<file path="src/rtl/f2_motion_ctrl_if.sv">
// Command/status bundle between the key-processing stage and the cursor controller.
// Latency: n/a (signal bundle only).
// Backpressure: none; instruction is a level code, status outputs are registered.
interface f2_motion_ctrl_if #(
  parameter int COORD_W = 4
);
  logic [2:0]         instruction;
  logic [COORD_W-1:0] pos_x;
  logic [COORD_W-1:0] pos_y;
  logic [1:0]         heading;
  logic               busy;
  logic               bump;
  logic               nav_done;

  modport master (
    output instruction,
    input  pos_x, pos_y, heading, busy, bump, nav_done
  );

  modport slave (
    input  instruction,
    output pos_x, pos_y, heading, busy, bump, nav_done
  );
endinterface

</file>
<file path="src/rtl/f2_motion_ctrl.sv">
// Cursor position/heading controller on a cell grid; one action per key press, navigate-home walker.
// Latency: a press sampled at a sysclk edge updates outputs on that same edge; navigate steps every STEP_DIV cycles.
// Backpressure: none; presses arriving while navigating abort (1/2/3) or are ignored (4).
module f2_motion_ctrl #(
  parameter int GRID_W   = 16,
  parameter int GRID_H   = 12,
  parameter int COORD_W  = 4,
  parameter int HOME_X   = 0,
  parameter int HOME_Y   = 0,
  parameter int STEP_DIV = 25000000
) (
  input  logic              sysclk,
  input  logic              rst_n,
  f2_motion_ctrl_if.slave   bus
);

  localparam int                 CNT_W    = $clog2(STEP_DIV);
  localparam logic [CNT_W-1:0]   CNT_LAST = CNT_W'(STEP_DIV - 1);
  localparam logic [COORD_W-1:0] HX       = COORD_W'(HOME_X);
  localparam logic [COORD_W-1:0] HY       = COORD_W'(HOME_Y);
  localparam logic [COORD_W-1:0] XMAX     = COORD_W'(GRID_W - 1);
  localparam logic [COORD_W-1:0] YMAX     = COORD_W'(GRID_H - 1);

  typedef enum logic {IDLE, NAV} state_t;

  state_t             state_q, state_d;
  logic [CNT_W-1:0]   cnt_q, cnt_d;
  logic [2:0]         prev_q;
  logic [COORD_W-1:0] x_q, x_d, y_q, y_d;
  logic [1:0]         hd_q, hd_d;
  logic               bump_q, bump_d, done_q, done_d;
  logic [2:0]         cmd;
  logic               press;
  logic [1:0]         mv_dir;

  // Next-state logic: decode, press-edge detect, single-cell moves and navigate stepping.
  always_comb begin
    cmd     = (bus.instruction > 3'd4) ? 3'd0 : bus.instruction;
    press   = (cmd != 3'd0) && (prev_q == 3'd0);
    // Backward travels opposite the current heading without changing it.
    mv_dir  = (cmd == 3'd2) ? (hd_q + 2'd2) : hd_q;
    state_d = state_q;
    cnt_d   = cnt_q;
    x_d     = x_q;
    y_d     = y_q;
    hd_d    = hd_q;
    bump_d  = 1'b0;
    done_d  = 1'b0;
    case (state_q)
      IDLE: begin
        if (press) begin
          case (cmd)
            3'd1, 3'd2: begin
              case (mv_dir)
                2'd0: if (y_q == '0)   bump_d = 1'b1; else y_d = y_q - 1'b1;
                2'd1: if (x_q == XMAX) bump_d = 1'b1; else x_d = x_q + 1'b1;
                2'd2: if (y_q == YMAX) bump_d = 1'b1; else y_d = y_q + 1'b1;
                default: if (x_q == '0) bump_d = 1'b1; else x_d = x_q - 1'b1;
              endcase
            end
            3'd3: hd_d = hd_q + 2'd1;
            3'd4: begin
              if (x_q == HX && y_q == HY) begin
                done_d = 1'b1;
              end else begin
                state_d = NAV;
                cnt_d   = '0;
              end
            end
            default: ;
          endcase
        end
      end
      default: begin
        // Abort has priority over a step landing on the same edge.
        if (press && cmd != 3'd4) begin
          state_d = IDLE;
          cnt_d   = '0;
        end else if (cnt_q == CNT_LAST) begin
          cnt_d = '0;
          // Close the x gap first, then y; heading follows the direction of travel.
          if (x_q != HX) begin
            if (x_q > HX) begin x_d = x_q - 1'b1; hd_d = 2'd3; end
            else          begin x_d = x_q + 1'b1; hd_d = 2'd1; end
          end else begin
            if (y_q > HY) begin y_d = y_q - 1'b1; hd_d = 2'd0; end
            else          begin y_d = y_q + 1'b1; hd_d = 2'd2; end
          end
          if (x_d == HX && y_d == HY) begin
            done_d  = 1'b1;
            state_d = IDLE;
          end
        end else begin
          cnt_d = cnt_q + 1'b1;
        end
      end
    endcase
  end

  // State register with synchronous active-low reset; prev_q tracks the decoded code every cycle.
  always_ff @(posedge sysclk) begin
    if (!rst_n) begin
      state_q <= IDLE;
      cnt_q   <= '0;
      prev_q  <= 3'd0;
      x_q     <= HX;
      y_q     <= HY;
      hd_q    <= 2'd0;
      bump_q  <= 1'b0;
      done_q  <= 1'b0;
    end else begin
      state_q <= state_d;
      cnt_q   <= cnt_d;
      prev_q  <= cmd;
      x_q     <= x_d;
      y_q     <= y_d;
      hd_q    <= hd_d;
      bump_q  <= bump_d;
      done_q  <= done_d;
    end
  end

  assign bus.pos_x    = x_q;
  assign bus.pos_y    = y_q;
  assign bus.heading  = hd_q;
  assign bus.busy     = (state_q == NAV);
  assign bus.bump     = bump_q;
  assign bus.nav_done = done_q;

endmodule

</file>
<file path="src/flat_wrapper.sv">
// flat-port wrapper written by rule: the top's interface ports become plain ports
module f2_motion_ctrl_flat 
#(
  parameter int GRID_W   = 16,
  parameter int GRID_H   = 12,
  parameter int COORD_W  = 4,
  parameter int HOME_X   = 0,
  parameter int HOME_Y   = 0,
  parameter int STEP_DIV = 25000000
)
  (sysclk, rst_n, bus_instruction, bus_pos_x, bus_pos_y, bus_heading, bus_busy, bus_bump, bus_nav_done);
  f2_motion_ctrl_if #(.COORD_W(COORD_W)) bus_i ();
  input  logic sysclk;
  input  logic rst_n;
  input wire logic [$bits(bus_i.instruction)-1:0] bus_instruction;
  output wire logic [$bits(bus_i.pos_x)-1:0] bus_pos_x;
  output wire logic [$bits(bus_i.pos_y)-1:0] bus_pos_y;
  output wire logic [$bits(bus_i.heading)-1:0] bus_heading;
  output wire logic [$bits(bus_i.busy)-1:0] bus_busy;
  output wire logic [$bits(bus_i.bump)-1:0] bus_bump;
  output wire logic [$bits(bus_i.nav_done)-1:0] bus_nav_done;
  assign bus_i.instruction = bus_instruction;
  assign bus_pos_x = bus_i.pos_x;
  assign bus_pos_y = bus_i.pos_y;
  assign bus_heading = bus_i.heading;
  assign bus_busy = bus_i.busy;
  assign bus_bump = bus_i.bump;
  assign bus_nav_done = bus_i.nav_done;
  f2_motion_ctrl #(.GRID_W(GRID_W), .GRID_H(GRID_H), .COORD_W(COORD_W), .HOME_X(HOME_X), .HOME_Y(HOME_Y), .STEP_DIV(STEP_DIV)) u_core (.sysclk(sysclk), .rst_n(rst_n), .bus(bus_i));
endmodule
</file>
<file path="config.mk">
export PLATFORM = ihp-sg13g2
export DESIGN_NAME = f2_motion_ctrl_flat
export DESIGN_NICKNAME = d
export VERILOG_FILES = /design/src/rtl/f2_motion_ctrl_if.sv /design/src/rtl/f2_motion_ctrl.sv /design/src/flat_wrapper.sv
export SDC_FILE = /design/constraint.sdc
export NUM_CORES = 1
export LEC_CHECK = 0
export ABC_AREA = 0
export BUFFER_PORTS_ARGS = -buffer_cell sg13g2_buf_4
export CAP_MARGIN = 5
export CORE_ASPECT_RATIO = 1.4
export CORE_UTILIZATION = 50
export CTS_CLUSTER_SIZE = 7
export DETAILED_ROUTE_END_ITERATION = 10
export GPL_ROUTABILITY_DRIVEN = 0
export GPL_TIMING_DRIVEN = 0
export HOLD_SLACK_MARGIN = 0.05
export PLACE_DENSITY = 0.71
export RECOVER_POWER = 100
export SLEW_MARGIN = 20
export SYNTH_ARGS = -nofsm -noshare
export SYNTH_HDL_FRONTEND = slang
export SYNTH_SLANG_ARGS = --single-unit
</file>
<file path="constraint.sdc">
create_clock -name sysclk -period 2.1 [get_ports sysclk]
set_input_delay 0.315 -clock sysclk [delete_from_list [all_inputs] [get_ports sysclk]]
set_output_delay 0.315 -clock sysclk [all_outputs]
set_load 0.1 [all_outputs]
</file>
* Yosys cells after proc, flatten, opt, wreduce, memory -nomap -nowiden
Cells that the tools add are included.
W data, S select, Z words.
** Word-level totals
- Input port bits :: 5
- Logic and storage cells :: 124
- Output and inout port bits :: 13
- Register bits :: 41
** Operators by class
- Muxes and demuxes :: 61
- Bitwise logic cells :: 3
- Reductions and logical operators :: 24
- Magnitude comparators :: 3
- Add/subtract/negate cells :: 7
- Eq/ne operators :: 18
** Operators with widths (number)
- $mux W25 :: 6
- $mux W4 :: 24
- $add A25 B1 Y25 const B :: 1
- $eq A25 B25 Y1 const B :: 1
- $mux W1 :: 18
- $mux W2 :: 9
- $logic_not A4 Y1 :: 4
- $pmux W4 S2 :: 2
- $reduce_and A7 Y1 :: 2
- $ne A3 B2 Y1 const B :: 4
- $add A4 B1 Y4 const B :: 2
- $eq A4 B4 Y1 const B :: 2
- $gt A4 B1 Y1 const B :: 2
- $reduce_bool A2 Y1 :: 4
- $sub A4 B1 Y4 const B :: 2
- $eq A3 B2 Y1 const B :: 2
- $reduce_bool A3 Y1 :: 2
- $logic_and A1 B1 Y1 :: 4
- $ne A2 B1 Y1 const B :: 2
- $ne A2 B2 Y1 const B :: 2
- $reduce_and A4 Y1 :: 1
- $reduce_bool A4 Y1 :: 1
- $reduce_or A2 Y1 :: 2
- $reduce_or A4 Y1 :: 1
- 14 further kinds :: 16

* Logic depth before layout (Yosys ltp)
Gate-level depths: netlist of run 1.
- Word-level depth :: 13
- Gate-level depth with buffers :: 9

* Worst setup path after synthesis of run 1
OpenSTA, ideal clock, no wires.
- Kind :: register to register
- From :: reg u_core.x_q[2] (netlist: u_core.bus.pos_x[2])
- To :: reg u_core.cnt_q[10]
- Period minus slack after synthesis :: 1.701 ns
- Path slack :: 0.399 ns
- Arrival :: 1.563 ns
- Cell stages (with the launch flop) :: 9
- Cell sequence :: dfrbpq_1 > buf_1 > or4_1 > nor3_1 > nor3_1 > nor2_1 > buf_2 > nor2_1 > a221oi_1
** On the way
- Word-level cells in the longest chain between the ends :: 4
** Ends and longest elaborated chain
- start: declaration :: RTL line f2_motion_ctrl.sv:29 : logic [COORD_W-1:0] x_q, x_d, y_q, y_d;
- start signal: assignment :: RTL line f2_motion_ctrl.sv:106 : x_q <= HX;
- start signal: assignment :: RTL line f2_motion_ctrl.sv:115 : x_q <= x_d;
- $logic_not A4 Y1 :: RTL line f2_motion_ctrl.sv:63 : if (x_q == HX && y_q == HY) begin
- $logic_and A1 B1 Y1 :: RTL line f2_motion_ctrl.sv:63
- $ne A2 B1 Y1 (no source line)
- $reduce_and A3 Y1 (no source line)
- end signal: assignment :: RTL line f2_motion_ctrl.sv:113 : cnt_q <= cnt_d;
- end: declaration :: RTL line f2_motion_ctrl.sv:27 : logic [CNT_W-1:0] cnt_q, cnt_d;
Every way passes these cells.
A chain may end at the register's enable or synchronous reset.

* Worst setup path after layout of run 1
- From :: reg u_core.x_q[2] (netlist: u_core.bus.pos_x[2])
- To :: reg u_core.cnt_q[13]
Same word-level chain as after synthesis.

==> results of run 1 <==
==> sequential cells by signal, summed over array words and instances, names as in the netlist <==
signal	count
u_core.bus.heading	2
u_core.prev_q	3
u_core.bus.bump	1
u_core.bus.nav_done	1
u_core.bus.busy	1
u_core.cnt_q	25
u_core.bus.pos_y	4
u_core.bus.pos_x	4
==> per-layer routing <==
metal | wire length, µm | part of all wire, %
Metal4 | 719 | 7.0
Metal3 | 3660 | 36
Metal5 | 0 | 0
Metal2 | 5850 | 57
==> through the flow <==
step	utilization [%]	hold slack [ns]	area, µm²
6_report	60.1	0.309	5730
5_1_grt	60.1	0.328	5730
4_1_cts	61.2	0.315	5830
3_5_place_dp	59.4	0.302	5660
3_3_place_gp	57.9	0.291	5510
2_1_floorplan	-	0.281	5290
==> cell usage after synthesis, types with 4 or more instances <==
cell type / count
nand4_1: 18
buf_1: 12
nor2_1: 40
xnor2_1: 4
mux2_1: 6
inv_1: 21
nand3_1: 13
and3_1: 4
and2_1: 12
nand2b_1: 7
and4_1: 4
nor3_1: 16
nor4_1: 8
a22oi_1: 6
nand2_1: 19
or2_1: 4
o21ai_1: 43
nand3b_1: 7
dfrbpq_1: 41
nor2b_1: 5
a21oi_1: 44
==> logic make-up after synthesis <==
kind of cell | Yosys count
AO/OA/AOI/OAI | 97
XOR/XNOR | 4
buffers and inverters | 40
flip-flops | 41
multiplexers | 6
other | 1
AND/OR/NAND/NOR | 170
==> tightest hold or removal path, delay by kind of cell, from the launching register on <==
| kind | cells | cell delay [ns] |
|---|---|---|
| flip-flops | 1 | 0.18 |
| AO/OA/AOI/OAI | 2 | 0.09 |
==> layout make-up <==
class / count / area, µm² / share of cell area (%)
Multi-Input combinational cell: 277 / 2680 / 46.8
Clock buffer: 9 / 131 / 2.28
Tie cell: 41 / 298 / 5.19
Buffer: 17 / 163 / 2.85
Sequential cell: 41 / 2010 / 35.1
Timing Repair Buffer: 37 / 285 / 4.97
Clock inverter: 7 / 38.1 / 0.665
Inverter: 23 / 127 / 2.22
==> power groups by stage <==
stage	clock network, W	logic [W]	registers, W
finish	0.000357	0.000143	0.00107
detailed placement	0	0.000145	0.00108
global placement	0	0.000136	0.00108
global route	0.000407	0.000157	0.00107
floorplan	0	0.0000820	0.00110
CTS	0.000371	0.000145	0.00107
==> timing repair <==
action / CTS / global route
resized for setup: 0 / 1
hold buffers: 0 / 0
endpoints found under the setup margin: 0 / 9
setup buffers: 0 / 2
==> worst max-delay path by stage <==
| stage | start | to | slack, ns | depth (start not counted) |
|---|---|---|---|---|
| 4_1_cts | u_core.bus.pos_x[2] | u_core.cnt_q[13] | 0.11 | 11 |
| 2_1_floorplan | u_core.bus.pos_x[2] | u_core.cnt_q[10] | 0.40 | 8 |
| 6_report | u_core.bus.pos_x[2] | u_core.cnt_q[13] | 0.17 | 11 |
| 3_3_place_gp | u_core.cnt_q[0] | u_core.bus.pos_x[1] | 0.23 | 7 |
| 3_5_place_dp | u_core.bus.pos_x[2] | u_core.cnt_q[10] | 0.12 | 11 |
| 5_1_grt | u_core.bus.pos_x[2] | u_core.cnt_q[13] | 0.01 | 11 |
==> impl_metrics.py, run 1 <==
metrics = {
    "yosys": {
        "yosysUniqueCellTypes": 36,
        "synth_comb_area_leader": "simple AND/OR/NAND/NOR gates",
        "synth_area_um2": 5000,
        "synth_area_leaders": "dfrbpq_1 (40%), a21oi_1 (8.0%), o21ai_1 (7.8%)",
        "synth_mux_area_share_pct": 2.18,
        "yosysTopAreaCellShare_pct": 40.1,
        "syn_inst": 359,
        "yosys_register_bits": 41,
        "yosysTopAreaCell": "dfrbpq_1",
        "ys_seq_area_share_pct": 40.1,
        "yosys.area_share.simple_pct": 32.3,
        "synth-compound-area-share_pct": 18.2,
        "synth_ff_type": "dfrbpq_1",
        "yosys.area_share.xor_xnor_pct": 1.16,
        "yosysWarningCount": 1,
        "synth_area_per_cell_um2": 13.9,
    },
    "clock_tree": {
        "root_buffer": "buf_4",
        "cts.sinks": 41,
        "cts_made_buffers": 9,
        "clk_latency_ns": 0.23,
        "clkTransAtPathRegs_ns": 0.04,
        "clockBufferDepth": 2,
        "htreeDepth": 3,
        "cts_tree": "done",
    },
    "sta": {
        "tightest_slew_ns": 0.428,
        "fmax_mhz": 518,
        "slew-limit-headroom_pct": 82.9,
        "fin_crit_sh_pct": 92.0,
        "rsz0062_at_grt": "false",
        "setup_viol": 0,
        "worst_slack_ns": 0.168,
        "fin_skew_ns": 0.00642,
        "fanout_violations": 0,
        "hold_violations": 0,
        "period_needed_ns": 1.93,
        "tns_ns": 0,
        "maxSlewViolCount": 0,
    },
    "worst_setup_path": {
        "critPathLaunchType": "flip-flop",
        "worst-path-max-fanout": 8,
        "crit_path_cell_trace": "buf_1 > buf_1 > or4_1 > nor3_1 > nor3_1 > nor2_1 > buf_2 > buf_2 > buf_1 > o21ai_1 > a21oi_1",
        "rrSetupSlack_ns": 0.17,
        "crit_type": "flip-flop to flip-flop",
        "cpMostUsedCell": "buf_1",
        "r2r-start": "u_core.bus.pos_x[2]",
        "end_kind": "flip-flop",
        "crit_family": "buffers and inverters",
        "path_buf_inv": 5,
        "r2r_end": "u_core.cnt_q[13]",
        "crit_arrival_ns": 2.03,
        "reg2reg_depth": 11,
        "required_ns": 2.20,
        "slowest_stage": "or4_1",
        "max_stage_delay_ns": 0.23,
    },
    "floorplanning": {
        "start_util_pct": 52.5,
        "row_count": 30,
        "coreArea_um2": 9530,
        "pin_count": 18,
        "die-width_um": 120,
        "n_tap_cell": 0,
        "fp.dieH_um": 153,
        "die_area_um2": 18300,
    },
    "final_layout": {
        "final_nets": 452,
        "n_antenna_cell": 0,
        "drive_above_1_share_pct": 4.65,
        "syn_to_final_growth_pct": 14.5,
        "final_common_cell": "buf_1",
        "num-fill-cells": 548,
        "final_cells": 452,
        "final_cell_mix": "buf_1 (46), a21oi_1 (44), o21ai_1 (43)",
    },
    "global_routing": {
        "grt_busiest_layer": "Metal2",
        "grt_pass1_wl_um": 16600,
        "grt.metal2_usage_pct": 23.7,
        "grt_start_max_net_pins": 9,
        "overflow": 0,
        "grtUsageTotal_pct": 8.04,
        "grtUsagemetal4_pct": 0,
        "antenna_found_initial": 0,
        "first_global_vias": 2652,
        "use_metal3_pct": 9.98,
    },
    "worst_hold_path": {
        "whs_endpoint": "u_core.cnt_q[22]",
        "hold_path.startpoint": "u_core.cnt_q[22]",
        "hold_class": "flip-flop to flip-flop",
        "min_delay_path_depth": 2,
    },
    "pwr": {
        "p_seq_share_pct": 68.1,
        "p_int_w": 0.00128,
        "power.switching_w": 0.000293,
        "powerDensity_nw_per_um2": 274,
        "peakVddDrop_uv": 1880,
        "netSwitchingFraction_pct": 18.7,
        "p_leak_nw": 250,
        "power_w": 0.00157,
        "pwr-share-clk_pct": 22.8,
        "p_comb_share_pct": 9.1,
    },
    "route": {
        "ant_nets": 0,
        "drc": 0,
        "vias": 2872,
        "viasPerCell": 6.35,
        "drtPass1Iterations": 4,
        "post_drt_wl_per_cell_um": 22.6,
        "drt-total-wl_um": 10200,
        "drt_iter0_drc": 256,
    },
    "status": {
        "status": "completed",
    },
    "job": {
        "cap_viol_max_count": 0,
    },
    "placement": {
        "portBuffers": 15,
        "preCtsSetupSlack_ns": 0.123,
        "hpwl_um": 7900,
        "dp_cells": 434,
    },
}
Note: power is estimated with default switching activity, not from simulation.
==> run 2: changes to the inputs <==
--- a/config.mk
+++ b/config.mk
@@ -8,7 +8,6 @@
 export ABC_AREA = 0
 export BUFFER_PORTS_ARGS = -buffer_cell sg13g2_buf_4
 export CAP_MARGIN = 5
-export CORE_ASPECT_RATIO = 1.4
 export CORE_UTILIZATION = 50
 export CTS_CLUSTER_SIZE = 7
 export DETAILED_ROUTE_END_ITERATION = 10
==> run 2 against run 1 <==
Effect of this change:
- sequential share of layout area decreased by 0.13 points
- wire length decreased by 4.2%
- total power grew 0.36%
- clock skew up 0.00088 ns
- flip-flop and latch count unchanged
- critical endpoint is now u_core.cnt_q[10]
==> impl_metrics.py, run 2 (same netlist as run 1, synthesis figures left out) <==
metrics = {
    "status": {
        "status": "completed",
    },
    "floorplanning": {
        "coreArea_um2": 9770,
        "n_tap_cell": 0,
        "die_area_um2": 18200,
        "die-width_um": 135,
        "fp.dieH_um": 135,
        "pin_count": 18,
        "start_util_pct": 51.2,
        "row_count": 26,
    },
    "route": {
        "top_layer": "Metal4",
        "post_drt_wl_per_cell_um": 21.6,
        "ant_nets": 0,
        "wl_metal4_um": 324,
        "drtPass1Iterations": 4,
        "drc": 0,
        "vias": 2781,
        "drt_iter0_drc": 180,
        "wl_metal3_um": 4750,
        "drt-total-wl_um": 9800,
        "drt-metal2-wl_um": 4720,
        "viasPerCell": 6.14,
    },
    "final_layout": {
        "top_register": "u_core.cnt_q",
        "final_nets": 453,
        "final_cells": 453,
        "num-fill-cells": 570,
        "final_cell_mix": "buf_1 (46), a21oi_1 (44), o21ai_1 (43)",
        "final_common_cell": "buf_1",
        "design_area_um2": 5750,
        "utilization_pct": 58.9,
        "n_antenna_cell": 0,
        "largest_register_ff_count": 25,
        "syn_to_final_growth_pct": 14.9,
        "drive_above_1_share_pct": 5.08,
    },
    "worst_setup_path": {
        "rrSetupSlack_ns": 0.20,
        "crit_type": "flip-flop to flip-flop",
        "crit_arrival_ns": 1.99,
        "critPathLaunchType": "flip-flop",
        "required_ns": 2.19,
        "reg2reg_depth": 11,
        "worst-path-max-fanout": 8,
        "r2r-start": "u_core.bus.pos_x[2]",
        "end_kind": "flip-flop",
        "r2r_end": "u_core.cnt_q[10]",
    },
    "pwr": {
        "p_leak_nw": 265,
        "peakVddDrop_uv": 2270,
        "powerDensity_nw_per_um2": 274,
    },
    "sta": {
        "fanout_violations": 0,
        "hold_violations": 0,
        "maxSlewViolCount": 0,
        "fin_crit_sh_pct": 90.6,
        "setup_viol": 0,
        "rsz0062_at_grt": "false",
        "tightest_slew_ns": 0.427,
        "tns_ns": 0,
        "fmax_mhz": 526,
        "fin_skew_ns": 0.00730,
        "slew-limit-headroom_pct": 83.0,
        "period_needed_ns": 1.90,
    },
    "global_routing": {
        "antenna_found_initial": 0,
        "first_global_vias": 2753,
        "grtUsageTotal_pct": 7.62,
        "grt_pass1_wl_um": 15900,
        "grt_start_max_net_pins": 9,
        "overflow": 0,
    },
    "clock_tree": {
        "cts_made_buffers": 9,
        "cts.sinks": 41,
        "root_buffer": "buf_4",
        "cts_tree": "done",
        "clk_latency_ns": 0.23,
        "hold_buffers": 0,
        "clkTransAtPathRegs_ns": 0.05,
        "htreeDepth": 3,
        "clockBufferDepth": 2,
    },
    "worst_hold_path": {
        "whs_endpoint": "u_core.cnt_q[22]",
        "hold_class": "flip-flop to flip-flop",
        "min_delay_path_depth": 2,
        "hold_path.startpoint": "u_core.cnt_q[22]",
    },
    "job": {
        "cap_viol_max_count": 0,
    },
    "placement": {
        "placed_area_um2": 5660,
        "hpwl_um": 7620,
        "portBuffers": 15,
        "dp_cells": 434,
    },
}
-- run 2: changes by cell type in the layout (fill, tap and decap cells not counted) --
| cell | before | now |
|---|---|---|
| and2_1 | 12 | 13 |
| and2_2 | 1 | 0 |
| buf_2 | 2 | 3 |
| nor2_1 | 41 | 40 |
| nor2_2 | 0 | 1 |
| nor4_1 | 9 | 8 |
| nor4_2 | 2 | 3 |
-- run 2: per-layer routing --
layer,vias to the layer above,GRT usage [%]
Metal1,1456,-
Metal3,64,13.0
Metal2,1261,18.0
Metal4,0,0
Metal5,-,0
-- run 2: worst max-delay path by stage --
stage,start,endpoint,slack (ns),depth (start not counted)
floorplan,u_core.bus.pos_x[2],u_core.cnt_q[10],0.40,8
global placement,u_core.cnt_q[0],u_core.bus.pos_x[1],0.17,7
detailed placement,u_core.bus.pos_x[2],u_core.cnt_q[10],0.07,11
CTS,u_core.bus.pos_x[2],u_core.cnt_q[10],0.04,11
global route,u_core.cnt_q[0],u_core.cnt_q[20],0.03,9
finish,u_core.bus.pos_x[2],u_core.cnt_q[10],0.20,11
-- run 2: final cells by class --
cell class	instances	area [µm²]	share of cell area, %
flip-flops and latches	41	2010	34.9
inverters	23	127	2.21
clock inverters	7	38.1	0.663
multi-input cells	277	2690	46.8
plain buffers	17	163	2.84
repair buffers	38	294	5.11
clock buffers	9	131	2.27
tie cells	41	298	5.18
-- run 2: where the power goes --
part / switching (W) / internal (W) / total, W
combinational: 0.000100 / 0.0000444 / 0.000145
sequential: 0.00000406 / 0.00106 / 0.00107
clock: 0.000194 / 0.000168 / 0.000362
-- run 2: critical path, cell delays in order, from the launching register on --
cell and delay (ns):
dfrbpq_1 0.18, buf_1 0.08, buf_1 0.14, or4_1 0.23, nor3_1 0.22, nor3_1 0.11
nor2_1 0.17, buf_2 0.20, buf_2 0.13, buf_2 0.14, nor2_1 0.05, a221oi_1 0.11
-- run 2: what timing repair did --
action | CTS | global route
resized for setup | 0 | 2
setup buffers | 0 | 3
setup endpoints to repair | 0 | 13
-- run 2: metrics by stage --
stage	power (W)	hold slack (ns)	setup WS (ns)
3_3_place_gp	0.00122	0.294	0.174
5_1_grt	0.00163	0.336	0.0278
4_1_cts	0.00159	0.309	0.0361
2_1_floorplan	0.00119	0.281	0.399
6_report	0.00157	0.309	0.197
3_5_place_dp	0.00123	0.297	0.0676
==> run 3: changes to the inputs <==
==> constraint.sdc (replaced) <==
create_clock -name sysclk -period 2.4 [get_ports sysclk]
set_input_delay 0.36 -clock sysclk [delete_from_list [all_inputs] [get_ports sysclk]]
set_output_delay 0.36 -clock sysclk [all_outputs]
set_load 0.1 [all_outputs]
==> run 3 against run 2 <==
Effect of this change:
- combinational power shrank 14%
- sequential share of layout area grew 0.32 points
- critical endpoint is now u_core.cnt_q[24]
- setup slack gained 0.058 ns
- die area is the same
- count of clock-buffer cells in the layout is the same
- sequential power shrank 13%
- register-to-register slack gained 0.06 ns
- first-iteration DRC count grew 17%
- design area shrank 0.91%
- utilization shrank 0.54 points
- non-clock buffer count shrank 3
- critical path depth shrank 4
==> impl_metrics.py, run 3 (same netlist as run 1, synthesis figures left out) <==
metrics = {
    "sta": {
        "tns_ns": 0,
        "rsz0062_at_grt": "false",
        "maxSlewViolCount": 0,
        "fin_skew_ns": 0.00779,
        "period_needed_ns": 2.14,
        "fin_crit_sh_pct": 89.3,
        "setup_viol": 0,
        "fmax_mhz": 466,
        "fanout_violations": 0,
        "tightest_slew_ns": 0.597,
        "slew-limit-headroom_pct": 76.2,
        "hold_violations": 0,
    },
    "route": {
        "viasPerCell": 6.21,
        "drc": 0,
        "drt-total-wl_um": 9820,
        "post_drt_wl_per_cell_um": 21.8,
        "drt_iter0_drc": 211,
        "ant_nets": 0,
        "drtPass1Iterations": 5,
        "vias": 2796,
    },
    "pwr": {
        "p_leak_nw": 268,
        "peakVddDrop_uv": 2580,
        "power_w": 0.00138,
        "powerDensity_nw_per_um2": 242,
    },
    "clock_tree": {
        "cts_made_buffers": 9,
        "cts_setup_buffers": 0,
        "root_buffer": "buf_4",
        "clkTransAtPathRegs_ns": 0.05,
        "cts_resized": 0,
        "cts.sinks": 41,
        "hold_buffers": 0,
        "htreeDepth": 3,
        "clockBufferDepth": 2,
        "clk_latency_ns": 0.23,
        "cts_tree": "done",
    },
    "final_layout": {
        "final_cell_mix": "buf_1 (46), a21oi_1 (44), o21ai_1 (43)",
        "num-fill-cells": 575,
        "final_common_cell": "buf_1",
        "syn_to_final_growth_pct": 13.9,
        "final_nets": 450,
        "n_antenna_cell": 0,
        "top_register": "u_core.cnt_q",
        "drive_above_1_share_pct": 3.78,
        "largest_register_ff_count": 25,
    },
    "floorplanning": {
        "fp.dieH_um": 135,
        "coreArea_um2": 9770,
        "pin_count": 18,
        "start_util_pct": 51.2,
        "die-width_um": 135,
        "die_area_um2": 18200,
        "row_count": 26,
        "n_tap_cell": 0,
    },
    "placement": {
        "hpwl_um": 7620,
        "portBuffers": 15,
    },
    "worst_setup_path": {
        "crit_arrival_ns": 2.25,
        "max_stage_delay_ns": 0.55,
        "critPathLaunchType": "flip-flop",
        "rrSetupSlack_ns": 0.26,
        "slowest_stage": "nor4_1",
        "crit_type": "flip-flop to flip-flop",
        "worst-path-max-fanout": 7,
        "crit_path_cell_trace": "nand3_1 > nor4_1 > nand4_1 > nor4_1 > a21oi_1 > o21ai_1 > a21oi_1",
        "required_ns": 2.51,
        "end_kind": "flip-flop",
    },
    "global_routing": {
        "grt_pass1_wl_um": 15900,
        "antenna_found_initial": 0,
        "grtUsageTotal_pct": 7.62,
        "grt_start_max_net_pins": 9,
        "first_global_vias": 2753,
        "overflow": 0,
    },
    "worst_hold_path": {
        "hold_class": "flip-flop to flip-flop",
    },
    "status": {
        "status": "completed",
    },
    "job": {
        "cap_viol_max_count": 0,
    },
}
[run 3: through the flow]
stage,hold WS (ns),util (%),std cells,cell area (µm²),worst slack [ns]
after floorplan,0.281,-,399,5290,0.699
after global placement,0.294,56.4,414,5510,0.474
after detailed placement,0.297,57.9,434,5660,0.368
after CTS,0.309,59.7,450,5830,0.336
after global routing,0.336,58.3,450,5700,0.0779
final,0.309,58.3,450,5700,0.256
[run 3: where the power goes]
group / switching [W] / total (W) / internal, W
sequential: 0.00000359 / 0.000934 / 0.000931
combinational: 0.0000874 / 0.000125 / 0.0000371
clock: 0.000172 / 0.000319 / 0.000147
[run 3: path summary, 6_finish.rpt]
check | from | endpoint | cells after the start
worst min register to register | u_core.cnt_q[22] | u_core.cnt_q[22] | 2
worst max-delay path | u_core.cnt_q[0] | u_core.cnt_q[24] | 7
worst min-delay path | u_core.cnt_q[22] | u_core.cnt_q[22] | 2
worst max register to register | u_core.cnt_q[0] | u_core.cnt_q[24] | 7
[run 3: worst max-delay path: cells and delay by family, from the launching register on]
kind	cells	cell delay [ns]
DFF	1	0.23
AOI/OAI and AO/OA	3	0.33
and+or+nand+nor	4	1.46
[run 3: metal layers]
metal   GRT usage, %  vias to the layer above  part of all wire, %  wire length, µm
Metal3          13.0                       76                   49             4780
Metal1             -                     1453                    -                -
Metal2          18.0                     1265                   48             4710
Metal4             0                        2                  3.3              328
Metal5             0                        -                0.041                4
[run 3: area by class of cell]
class / instances / area [µm²] / share of cell area, %
multi-input combinational: 277 / 2670 / 46.8
sequential: 41 / 2010 / 35.3
tie: 41 / 298 / 5.22
timing repair buffer: 35 / 269 / 4.71
buffer: 17 / 161 / 2.83
clock buffer: 9 / 131 / 2.29
inverter: 23 / 127 / 2.23
clock inverter: 7 / 38.1 / 0.669
